==> src/rtl/rr_arb3x16.sv <==
// Round-robin 3:1 word arbiter with burst lock. One word is registered per accept, and dout_vld follows an accept by 1 cycle.
// A held word that is not consumed (dout_vld & !dout_rdy) stalls the stage, and rdy stays low until the word drains.
module rr_arb3x16 #(
    parameter int W = 16
) (
    input  logic         clk,
    input  logic         reset,
    input  logic [W-1:0] a,
    input  logic [W-1:0] b,
    input  logic [W-1:0] c,
    input  logic [2:0]   vld,
    input  logic [2:0]   lock,
    output logic [2:0]   rdy,
    output logic [1:0]   s,
    output logic [W-1:0] dataout,
    output logic         dout_vld,
    input  logic         dout_rdy,
    output logic [1:0]   owner
);

    typedef enum logic {
        ST_ARB    = 1'b0,
        ST_LOCKED = 1'b1
    } state_t;

    state_t         state_q, state_d;
    logic [1:0]     owner_q, owner_d;
    logic [W-1:0]   dataout_q, dataout_d;
    logic           dout_vld_q, dout_vld_d;

    logic           can_acc;
    logic           cand;
    logic           acc;
    logic [1:0]     pick;
    logic [1:0]     idx;
    logic [1:0]     sel;
    logic [W-1:0]   mux_dat;

    // Candidate search. In ARB the search walks owner+1, owner+2, owner (wrapping 2->0).
    // In LOCKED the only candidate is the current owner.
    always_comb begin
        can_acc = !dout_vld_q || dout_rdy;
        cand    = 1'b0;
        pick    = owner_q;
        idx     = owner_q;
        if (state_q == ST_LOCKED) begin
            cand = vld[owner_q];
        end else begin
            for (int k = 0; k < 3; k++) begin
                idx = (idx == 2'd2) ? 2'd0 : idx + 2'd1;
                if (!cand && vld[idx]) begin
                    cand = 1'b1;
                    pick = idx;
                end
            end
        end
    end

    always_comb begin
        sel = reset ? 2'd0 : (cand ? pick : owner_q);
        acc = cand && can_acc && !reset;
        rdy = acc ? (3'b001 << pick) : 3'b000;
        case (sel)
            2'd1:    mux_dat = b;
            2'd2:    mux_dat = c;
            default: mux_dat = a;
        endcase
    end

    always_comb begin
        state_d    = state_q;
        owner_d    = owner_q;
        dataout_d  = dataout_q;
        dout_vld_d = dout_vld_q;
        if (acc) begin
            dataout_d  = mux_dat;
            dout_vld_d = 1'b1;
            owner_d    = pick;
            state_d    = lock[pick] ? ST_LOCKED : ST_ARB;
        end else if (dout_vld_q && dout_rdy) begin
            dout_vld_d = 1'b0;
        end
    end

    // owner resets to C so that A wins the first arbitration.
    always_ff @(posedge clk) begin
        if (reset) begin
            state_q    <= ST_ARB;
            owner_q    <= 2'd2;
            dataout_q  <= '0;
            dout_vld_q <= 1'b0;
        end else begin
            state_q    <= state_d;
            owner_q    <= owner_d;
            dataout_q  <= dataout_d;
            dout_vld_q <= dout_vld_d;
        end
    end

    assign s        = sel;
    assign dataout  = dataout_q;
    assign dout_vld = dout_vld_q;
    assign owner    = owner_q;

endmodule

==> config.mk <==
export PLATFORM = asap7
export DESIGN_NAME = rr_arb3x16
export DESIGN_NICKNAME = d
export VERILOG_FILES = /design/src/rtl/rr_arb3x16.sv
export SDC_FILE = /design/constraint.sdc
export NUM_CORES = 1
export LEC_CHECK = 0
export ABC_AREA = 1
export BUFFER_PORTS_ARGS = -buffer_cell BUFx2_ASAP7_75t_R
export CAP_MARGIN = 20
export CORE_ASPECT_RATIO = 1.25
export CORE_UTILIZATION = 56
export CORNER = TC
export DETAILED_ROUTE_END_ITERATION = 7
export PLACE_DENSITY = 0.95
export REMOVE_ABC_BUFFERS = 1
export SYNTH_ARGS = -nofsm -noshare
export SYNTH_HDL_FRONTEND = slang
export SYNTH_SLANG_ARGS = --single-unit
==> constraint.sdc <==
# times in ps, capacitances in fF
create_clock -name clk -period 770 [get_ports clk]
set_input_delay 77 -clock clk [delete_from_list [all_inputs] [get_ports clk]]
set_output_delay 77 -clock clk [all_outputs]
set_load 2 [all_outputs]
=== Yosys cells after proc, flatten, opt, wreduce, memory -nomap -nowiden ===
Cells that the tools add are included.

* Bits in registers: 20
* Output and inout bits: 24
* Logic and storage cells: 59

* Add/subtract/negate cells: 3
* Magnitude comparators: 5
* Eq/ne operators: 5
* Shift-type cells: 1
* Multiplexer cells: 30
* Reductions and logical operators: 11

{| class="wikitable"
|+ Operators by type and width
! operator !! count
|-
| $pmux 16 s2 || 1
|-
| $mux 2 || 9
|-
| $lt 2x3->1 const B || 5
|-
| $mux 1 || 14
|-
| $bmux 1 s2 || 5
|-
| $eq 2x2->1 const B || 4
|-
| $add 2x1->2 const B || 3
|-
| $logic_and 1x1->1 || 5
|-
| $logic_not 1->1 || 4
|-
| $mux 3 || 1
|-
| $shl 1x2->3 const A || 1
|-
| $eq 2x1->1 const B || 1
|-
| $reduce_bool 2->1 || 1
|-
| $logic_or 1x1->1 || 1
|}

=== Longest topological paths before layout ===
Gate-level depths: netlist (run 1).

* Depth in word-level cells: 18
* Mapped depth: 13
* Mapped depth without buffers: 11

=== Worst setup path before layout (run 1) ===
No wires, ideal clock.

* Path type: reg-to-output
* Start point: reg owner_q[0] (netlist: owner[0])
* End point: out rdy[0]
* Arrival: 298.8 ps
* Data required time: 693.0 ps
* Path slack: 394.2 ps
* Stages on the path, launching flop included: 12
* Buffers on the path: 3
* Cell sequence: DFFHQNx1 > BUFx12f > INVx8 > NAND2x2 > OAI21x1 > NOR2x2 > AO21x1 > OAI21x1 > AND2x2 > BUFx6f > BUFx4f > AND3x1

* Word-level cells in the longest chain between the ends: 17
* Elaborated cells on any way between the ends: 35

{| class="wikitable"
|+ Ends and longest elaborated chain
! element !! line !! text
|-
| start: declaration || 27 || <nowiki>logic [1:0] owner_q, owner_d;</nowiki>
|-
| start signal: assignment || 94 || <nowiki>owner_q <= owner_d;</nowiki>
|-
| branches (longest 16 deep; another with $add 2x1->2) || - ||
|-
| $mux 3 (*) || 62 || <nowiki>rdy = acc ? (3'b001 << pick) : 3'b000;</nowiki>
|-
| end: declaration || 13 || <nowiki>output logic [2:0] rdy,</nowiki>
|}

Mark *: on every way between the ends. The select of a mux whose other input is x is not followed.

=== Worst setup path in the final report (run 1) ===
* Start point: reg owner_q[1] (netlist: owner[1])
* End point: out rdy[2]

The elaborated chain is that of the path after synthesis.

==> results of run 1 <==
-- critical path: cells and delay by family, from the launching register on --
| kind | cells | cell delay (ps) |
|---|---|---|
| flops | 1 | 127 |
| compound gates | 2 | 37 |
| simple gates | 4 | 177 |
| buf+inv | 3 | 127 |
-- synthesized netlist by cell type, drive strengths merged, types with 2 or more instances --
cell | instances | area share (%)
OA21 | 19 | 6.7
NOR2 | 41 | 13
OAI21 | 24 | 9.7
AO21 | 4 | 1.2
DFFHQN | 20 | 20
BUF | 14 | 6.8
NAND3 | 28 | 16
INV | 63 | 10
AOI21 | 22 | 8.9
NAND2 | 10 | 3.6
AND2 | 5 | 1.5
AND3 | 2 | 0.61
-- cells by family after synthesis --
logic type      Yosys count  synth area share [%]
simple gates             90                 36.23
buf+inv                  77                 17.03
compound gates           69                 26.53
flops                    20                 20.21
-- report_power, final --
group / internal, W / switching (W) / leakage, nW
Combinational: 0.0000373 / 0.0000514 / 20.2
Clock: 0.00000640 / 0.0000101 / 0.341
Sequential: 0.0000431 / 0.00000706 / 4.57
-- state kept, by name, indices dropped and copies added (netlist names) --
signal / count
state_q: 1
dout_vld: 1
owner: 2
dataout: 16
-- metrics by stage --
stage | power [W] | utilization, % | cell area, sq um | setup slack (ps)
after global placement | 0.0001394 | 69.14 | 34.50 | 240.6
final | 0.0001554 | 69.81 | 34.83 | 166.7
after detailed placement | 0.0001408 | 69.14 | 34.50 | 232.5
after global routing | 0.0001614 | 69.81 | 34.83 | 151.9
after floorplan | 0.0001184 | - | 26.89 | 290.4
after CTS | 0.0001561 | 69.81 | 34.83 | 173.1
-- layout make-up --
class,count,area (sq um)
inverters,63,2.945
multi-input cells,159,18.11
fillers,246,15.06
well taps,58,1.691
repair buffers,81,5.919
flip-flops and latches,20,5.832
clock buffers,4,0.3353
-- worst min-delay path by stage --
stage | cells past startpoint | start | end
after floorplan | 2 | dataout[0] | dataout[0]
after global placement | 2 | dataout[13] | dataout[13]
after detailed placement | 2 | dataout[5] | dataout[5]
after CTS | 3 | a[4] | dataout[4]
after global routing | 3 | a[3] | dataout[3]
final | 3 | a[4] | dataout[4]
-- per-layer routing --
layer	global-route usage [%]	part of all wire (%)
M5	2.872	6.3
M6	0	0
M4	5.600	15
M7	0	0
M3	17.56	48
M2	15.27	30
==> results.py, run 1 <==
metrics = {
    "drt": {
        "first_pass_iters": 3,
        "vias": 2206,
        "wl_um": 557,
        "m4_length_um": 82,
        "via_per_inst": 5.730,
        "drt-m2-wl_um": 169,
        "wl_per_cell_um": 1.447,
        "dr.first_iter.drc_count": 55,
        "detail-route-antenna-nets": 0,
        "wl_m3_um": 269,
        "drc": 0,
    },
    "floorplanning": {
        "die_y_um": 10.03,
        "num_rows": 29,
        "die-area_sq_um": 84.41,
        "ios": 81,
        "coreArea_sq_um": 49.89,
        "die_x_um": 8.420,
        "start_util_pct": 57.83,
    },
    "timing": {
        "period_needed_ps": 603.3,
        "period_share_pct": 78.35,
        "timing.hold.ws_ps": 49.22,
        "hold_violations": 0,
        "slew_viol_final": 0,
        "rsz0062_at_grt": "no",
        "tightestPinTransition_ps": 211.9,
        "slew_headroom_pct": 33.78,
        "setup_viol_count_final": 0,
        "clock_skew_ps": 3.883,
        "setup_tns_ps": 0,
        "fmax_mhz": 1657,
    },
    "cts": {
        "cts-resized-gates": 0,
        "clk_pin_slew_worst_paths_ps": 37,
        "postCtsSetupBuffers": 0,
        "cts_buffers": 3,
        "h-tree-depth": 1,
        "clkLatencyLatePin_ps": 48,
        "cts_root_buffer": "BUFx2",
        "cts_tree": "done",
        "clock_sinks": 20,
        "clock_path_buffers": 2,
        "postCtsHoldBufs": 0,
    },
    "critical_path": {
        "endpoint_kind": "output pin",
        "r2r_end": "dataout[12]",
        "critical_path_class": "reg2out",
        "timing.rr.start": "owner[1]",
        "required_ps": 693,
        "startpoint": "owner[1]",
        "arrival_ps": 526,
        "r2r_slack_ps": 274,
        "worstPathCellList": "NAND3x1 -> INVx1 -> NOR2x2 -> AO21x1 -> OAI21x1 -> AND2x2 -> INVx2 -> NOR2x1 -> BUFx2",
        "slowest_stage": "DFFHQNx1",
        "r2r_cells": 10,
        "max_stage_delay_ps": 127,
        "crit_end": "rdy[2]",
        "crit_fanout": 21,
        "critPathLaunchType": "register",
    },
    "logic_synthesis": {
        "avgSynthCellArea_sq_um": 0.1127,
        "ys_seq_elements": 20,
        "yosysUniqueCellTypes": 26,
        "synthFlopType": "DFFHQNx1",
        "ys_seq_area_share_pct": 20.21,
        "netlist_area_sq_um": 28.85,
        "synth-async-reset-ratio_pct": 0,
        "yosysWarnings": 1,
        "syn_inst": 256,
    },
    "placement": {
        "placed_cells": 381,
        "portBuffers": 80,
        "globalplace.congestion": 0.5242,
        "dpl.hpwl_um": 464.7,
    },
    "grt": {
        "grt_pass1_vias": 2268,
        "grt_max_degree": 33,
        "grt_overflow_total": 0,
        "grt_use_total_pct": 8.455,
        "grt_pass1_wl_um": 931,
    },
    "power_and_ir_drop": {
        "peakVddDrop_uv": 1072,
        "leakage_nw": 25.15,
        "cellPowerDensity_nw_per_um2": 4460,
    },
    "finish": {
        "layout-drive-gt1-share_pct": 36.39,
        "area_growth_pct": 20.72,
        "final_common_cell": "BUFx2",
        "antenna_cells": 0,
        "nets": 385,
        "final_cell_mix": "BUFx2 (83), INVx1 (59), NOR2x1 (39)",
        "stdcell_count": 385,
    },
    "run_status": {
        "status": "completed",
    },
    "run": {
        "maxCapViolCount": 0,
    },
    "hold_path": {
        "hold_path.class": "in2reg",
    },
}
Note: power is estimated with default switching activity, not from simulation.
==> run 2: changes to the inputs <==
--- a/config.mk
+++ b/config.mk
@@ -5,14 +5,14 @@
 export SDC_FILE = /design/constraint.sdc
 export NUM_CORES = 1
 export LEC_CHECK = 0
-export ABC_AREA = 1
+export ABC_AREA = 0
 export BUFFER_PORTS_ARGS = -buffer_cell BUFx2_ASAP7_75t_R
 export CAP_MARGIN = 20
 export CORE_ASPECT_RATIO = 1.25
-export CORE_UTILIZATION = 56
+export CORE_UTILIZATION = 44
 export CORNER = TC
 export DETAILED_ROUTE_END_ITERATION = 7
-export PLACE_DENSITY = 0.95
+export PLACE_DENSITY = 0.92
 export REMOVE_ABC_BUFFERS = 1
 export SYNTH_ARGS = -nofsm -noshare
 export SYNTH_HDL_FRONTEND = slang
==> constraint.sdc (replaced) <==
# times in ps, capacitances in fF
create_clock -name clk -period 561 [get_ports clk]
set_input_delay 56.1 -clock clk [delete_from_list [all_inputs] [get_ports clk]]
set_output_delay 56.1 -clock clk [all_outputs]
set_load 2 [all_outputs]
==> results.py, run 2 <==
metrics = {
    "critical_path": {
        "crit_buf_inv": 1,
        "crit_fanout": 18,
        "max_stage_delay_ps": 76,
        "worstPathCellList": "AO21x1 -> OA211x2 -> OA211x2 -> AND3x2 -> BUFx2",
        "r2r_slack_ps": 245,
        "critical_path_class": "reg2out",
        "arrival_ps": 341,
        "r2r_cells": 5,
        "slowest_stage": "DFFHQNx1",
        "cpLargestDelayFamily": "compound AO/OA/AOI/OAI gates",
        "critPathLaunchType": "register",
        "timing.rr.start": "owner[1]",
        "path_common_cell": "OA211x2",
        "crit_end": "rdy[0]",
        "r2r_end": "dataout[1]",
        "endpoint_kind": "output pin",
        "path_depth": 5,
        "required_ps": 505,
        "startpoint": "owner[1]",
    },
    "placement": {
        "portBuffers": 80,
        "globalplace.congestion": 0.5046,
        "dpl.hpwl_um": 343.1,
    },
    "finish": {
        "fill_cells": 208,
        "final_cell_mix": "BUFx2 (83), INVx1 (25), DFFHQNx1 (20)",
        "layout-drive-gt1-share_pct": 57.64,
        "largest_reg_flops": 16,
        "nets": 262,
        "area_growth_pct": 40.53,
        "multi_input_area_sq_um": 8.821,
        "antenna_cells": 0,
        "final_common_cell": "BUFx2",
        "seqCellArea_sq_um": 5.832,
    },
    "logic_synthesis": {
        "syn_inst": 129,
        "yosysMostFrequentCell": "INVx1",
        "yosysUniqueCellTypes": 20,
        "synth-async-reset-ratio_pct": 0,
        "avgSynthCellArea_sq_um": 0.1283,
        "netlist_area_sq_um": 16.55,
        "ys_seq_elements": 20,
        "netlist_top_cells_count": "INVx1 (25), DFFHQNx1 (20), AO222x2 (16), AO32x1 (16)",
        "synth_area_leader_cell": "DFFHQNx1",
        "ys_seq_area_share_pct": 35.24,
        "synth.area.top_cells": "DFFHQNx1 (35%), AO222x2 (17%), AO32x1 (11%), INVx1 (6.6%), AND2x2 (3.7%)",
        "yosysWarnings": 1,
        "synthFlopType": "DFFHQNx1",
        "synth.top_cell.area_share_pct": 35.24,
    },
    "timing": {
        "period_needed_ps": 396.8,
        "tightestPinTransition_ps": 105.4,
        "slew_headroom_pct": 67.05,
        "clock_skew_ps": 3.806,
        "setup_viol_count_final": 0,
        "fmax_mhz": 2520,
        "slew_viol_final": 0,
        "hold_violations": 0,
        "timing.hold.ws_ps": 34.32,
        "period_share_pct": 70.72,
        "setup_tns_ps": 0,
        "rsz0062_at_grt": "no",
    },
    "cts": {
        "clock_sinks": 20,
        "h-tree-depth": 1,
        "clk_pin_slew_worst_paths_ps": 32,
        "clkLatencyLatePin_ps": 45,
        "cts_tree": "done",
        "clock_path_buffers": 2,
        "cts_root_buffer": "BUFx2",
        "cts-resized-gates": 0,
        "postCtsSetupBuffers": 0,
        "postCtsHoldBufs": 0,
        "cts_buffers": 3,
    },
    "power_and_ir_drop": {
        "leakage_nw": 18.97,
        "cellPowerDensity_nw_per_um2": 6521,
        "peakVddDrop_uv": 2435,
    },
    "hold_path": {
        "min_from": "reset",
        "hold_path.class": "in2reg",
    },
    "grt": {
        "grt_max_degree": 23,
        "grt_pass1_vias": 1576,
        "grt_use_total_pct": 7.946,
        "grt_overflow_total": 0,
        "grt_pass1_wl_um": 690,
    },
    "floorplanning": {
        "die_x_um": 7.485,
        "start_util_pct": 44.95,
        "coreArea_sq_um": 36.81,
        "ios": 81,
        "num_rows": 25,
        "die_y_um": 8.856,
        "die-area_sq_um": 66.29,
    },
    "drt": {
        "via_per_inst": 6.379,
        "detail-route-antenna-nets": 0,
        "wl_um": 430,
        "dr.first_iter.drc_count": 44,
        "first_pass_iters": 3,
        "drc": 0,
        "wl_per_cell_um": 1.700,
        "vias": 1614,
    },
    "run_status": {
        "status": "completed",
    },
    "run": {
        "maxCapViolCount": 0,
    },
}
run 2: cell types whose count changed in the layout (fill, tap and decap cells not counted), moves of 19 or more:
cell,before,now
OAI21x1,24,2
AOI21x1,22,3
INVx1,59,25
NAND3x1,27,0
NOR2x1,39,2
run 2: per-layer routing:
layer / part of all wire [%] / global-route usage (%) / vias up / wire [um]
M1: - / - / 644 / -
M2: 38 / 17.87 / 806 / 163
M3: 41 / 13.92 / 139 / 177
M4: 16 / 4.083 / 25 / 67
M5: 4.9 / 3.179 / 0 / 21
M6: 0 / 0 / 0 / 0
M7: 0 / 0 / - / 0
run 2: worst min-delay path by stage:
stage,endpoint,depth (start not counted),slack (ps)
detailed placement,dataout[3],2,70
floorplan,owner[1],1,62
global placement,dataout[1],2,70
CTS,owner[1],2,34
finish,owner[1],2,34
global route,owner[1],2,31
run 2: logic make-up (layout without fill, tap and decap cells):
logic type,after synthesis,in the layout,share of synthesized area (%)
DFF,20,20,35.24
and+or+nand+nor,23,23,12.25
AOI/OAI and AO/OA,52,52,41.06
buffers and inverters,34,108,11.45
run 2: worst reg2reg max path: cells and delay by family, from the launching register on:
kind	cells	stage delay, ps
compound gates	4	184
flops	1	76
simple gates	1	53
run 2: report_power, final:
group	switching (W)	internal (W)
registers	0.00000468	0.0000573
clock network	0.0000118	0.00000560
logic	0.0000366	0.0000356
total	0.0000531	0.0000986
run 2: through the flow:
stage / power, W / util [%] / worst slack (ps) / area (sq um) / std cells
global placement: 0.0001357 / 62.57 / 211.9 / 23.04 / 250
global route: 0.0001572 / 63.17 / 148.7 / 23.26 / 253
CTS: 0.0001522 / 63.17 / 167.0 / 23.26 / 253
finish: 0.0001516 / 63.17 / 164.2 / 23.26 / 253
floorplan: 0.0001128 / - / 269.9 / 15.75 / 120
detailed placement: 0.0001361 / 62.57 / 207.1 / 23.04 / 250
run 2: cell type report:
class / count / share of cell area [%]
repair buffers: 80 / 25.08
clock buffers: 3 / 0.9404
inverters: 25 / 4.702
multi-input cells: 75 / 37.93
well taps: 50 / 6.270
flip-flops and latches: 20 / 25.08
==> run 3: changes to the inputs <==
==> constraint.sdc (replaced) <==
# times in ps, capacitances in fF
create_clock -name clk -period 390 [get_ports clk]
set_input_delay 39 -clock clk [delete_from_list [all_inputs] [get_ports clk]]
set_output_delay 39 -clock clk [all_outputs]
set_load 2 [all_outputs]
==> results.py, run 3 (same netlist as run 2, synthesis figures left out) <==
metrics = {
    "floorplanning": {
        "ios": 81,
        "die_y_um": 8.856,
        "num_rows": 25,
        "die_x_um": 7.485,
        "coreArea_sq_um": 36.81,
        "die-area_sq_um": 66.29,
        "start_util_pct": 44.95,
    },
    "drt": {
        "wl_m3_um": 182,
        "detail-route-antenna-nets": 0,
        "dr.first_iter.drc_count": 37,
        "vias": 1639,
        "drc": 0,
        "drt-m2-wl_um": 162,
        "via_per_inst": 6.478,
        "wl_um": 432,
        "wl_per_cell_um": 1.708,
        "first_pass_iters": 2,
        "m4_length_um": 64,
    },
    "hold_path": {
        "whs_endpoint": "dataout[9]",
        "hold_path.class": "in2reg",
        "min_from": "a[9]",
        "holdPathStages": 2,
    },
    "timing": {
        "period_needed_ps": 376.3,
        "slew_viol_final": 0,
        "period_share_pct": 96.49,
        "clock_skew_ps": 3.478,
        "slew_headroom_pct": 68.20,
        "setup_viol_count_final": 0,
        "hold_violations": 0,
        "fmax_mhz": 2657,
        "tightestPinTransition_ps": 101.8,
        "setup_tns_ps": 0,
        "rsz0062_at_grt": "no",
    },
    "critical_path": {
        "r2r_end": "dataout[1]",
        "arrival_ps": 337,
        "timing.rr.start": "owner[1]",
        "critical_path_class": "reg2out",
        "r2r_cells": 5,
        "critPathLaunchType": "register",
        "crit_fanout": 18,
        "endpoint_kind": "output pin",
        "required_ps": 351,
        "r2r_slack_ps": 77,
    },
    "cts": {
        "h-tree-depth": 1,
        "cts_root_buffer": "BUFx2",
        "cts_tree": "done",
        "postCtsSetupBuffers": 0,
        "clk_pin_slew_worst_paths_ps": 31,
        "clock_sinks": 20,
        "cts-resized-gates": 0,
        "clock_path_buffers": 2,
        "clkLatencyLatePin_ps": 45,
        "postCtsHoldBufs": 0,
        "cts_buffers": 3,
    },
    "grt": {
        "grt_pass1_vias": 1590,
        "use_m3_pct": 14.54,
        "busiest_layer": "M2",
        "grt_max_degree": 23,
        "grt_use_m4_pct": 3.291,
        "use_m2_pct": 18.20,
        "grt_pass1_wl_um": 710,
        "grt_use_total_pct": 8.022,
        "grt_overflow_total": 0,
    },
    "placement": {
        "portBuffers": 80,
        "dpl_cell_area_sq_um": 23.04,
        "globalplace.congestion": 0.4978,
        "dpl.hpwl_um": 352.1,
    },
    "finish": {
        "largest_reg_flops": 16,
        "post-route-cell-area_sq_um": 23.27,
        "final_cell_mix": "BUFx2 (83), INVx1 (25), DFFHQNx1 (19)",
        "nets": 262,
        "final_common_cell": "BUFx2",
        "antenna_cells": 0,
        "area_growth_pct": 40.62,
        "layout-drive-gt1-share_pct": 58.13,
    },
    "power_and_ir_drop": {
        "leakage_nw": 19.03,
        "peakVddDrop_uv": 3317,
        "cellPowerDensity_nw_per_um2": 9372,
    },
    "run_status": {
        "status": "completed",
    },
    "run": {
        "maxCapViolCount": 0,
    },
}
-- run 3: cell count changes in the layout (fill, tap and decap cells not counted) --
| cell | delta |
|---|---|
| DFFHQNx1 | -1 |
| DFFHQNx2 | +1 |
-- run 3: per-layer routing --
metal | part of all wire [%] | vias up
M7 | 0 | -
M6 | 0 | 0
M5 | 5.3 | 0
M1 | - | 644
M2 | 38 | 840
M4 | 15 | 25
M3 | 42 | 130
-- run 3: where the power goes --
part,switching [W],total (W),internal (W)
Clock,0.0000168,0.0000248,0.00000806
Sequential,0.00000657,0.0000892,0.0000827
Combinational,0.0000528,0.000104,0.0000512
-- run 3: cell type report --
cell class	instances	area (sq um)
Inverter	25	1.094
Clock buffer	3	0.2187
Multi-Input combinational cell	75	8.821
Timing Repair Buffer	80	5.832
Sequential cell	20	5.847
Fill cell	190	13.54
Tap cell	50	1.458
-- run 3: how the worst max path moves through the flow --
stage	startpoint	endpoint	slack, ps	depth (start not counted)
floorplan	owner[1]	dataout[0]	101	5
global placement	vld[0]	rdy[0]	75	6
detailed placement	owner[1]	rdy[0]	70	5
CTS	owner[1]	rdy[0]	15	5
global route	owner[1]	rdy[0]	2	5
finish	owner[1]	rdy[0]	14	5
-- run 3: critical path, stage by stage, from the launching register on --
cell      delay, ps
DFFHQNx1         75
AO21x1           34
OA211x2          37
OA211x2          60
AND3x2           48
BUFx2            33
-- run 3: stage by stage --
stage	hold slack, ps	power (W)	std cells	setup slack (ps)	util [%]
2_1_floorplan	44.73	0.0001623	120	100.6	-
3_3_place_gp	70.31	0.0001948	250	74.74	62.57
3_5_place_dp	70.44	0.0001958	250	69.77	62.57
4_1_cts	18.36	0.0002186	253	14.97	63.17
5_1_grt	17.04	0.0002258	253	2.414	63.21
6_report	19.27	0.0002181	253	13.68	63.21
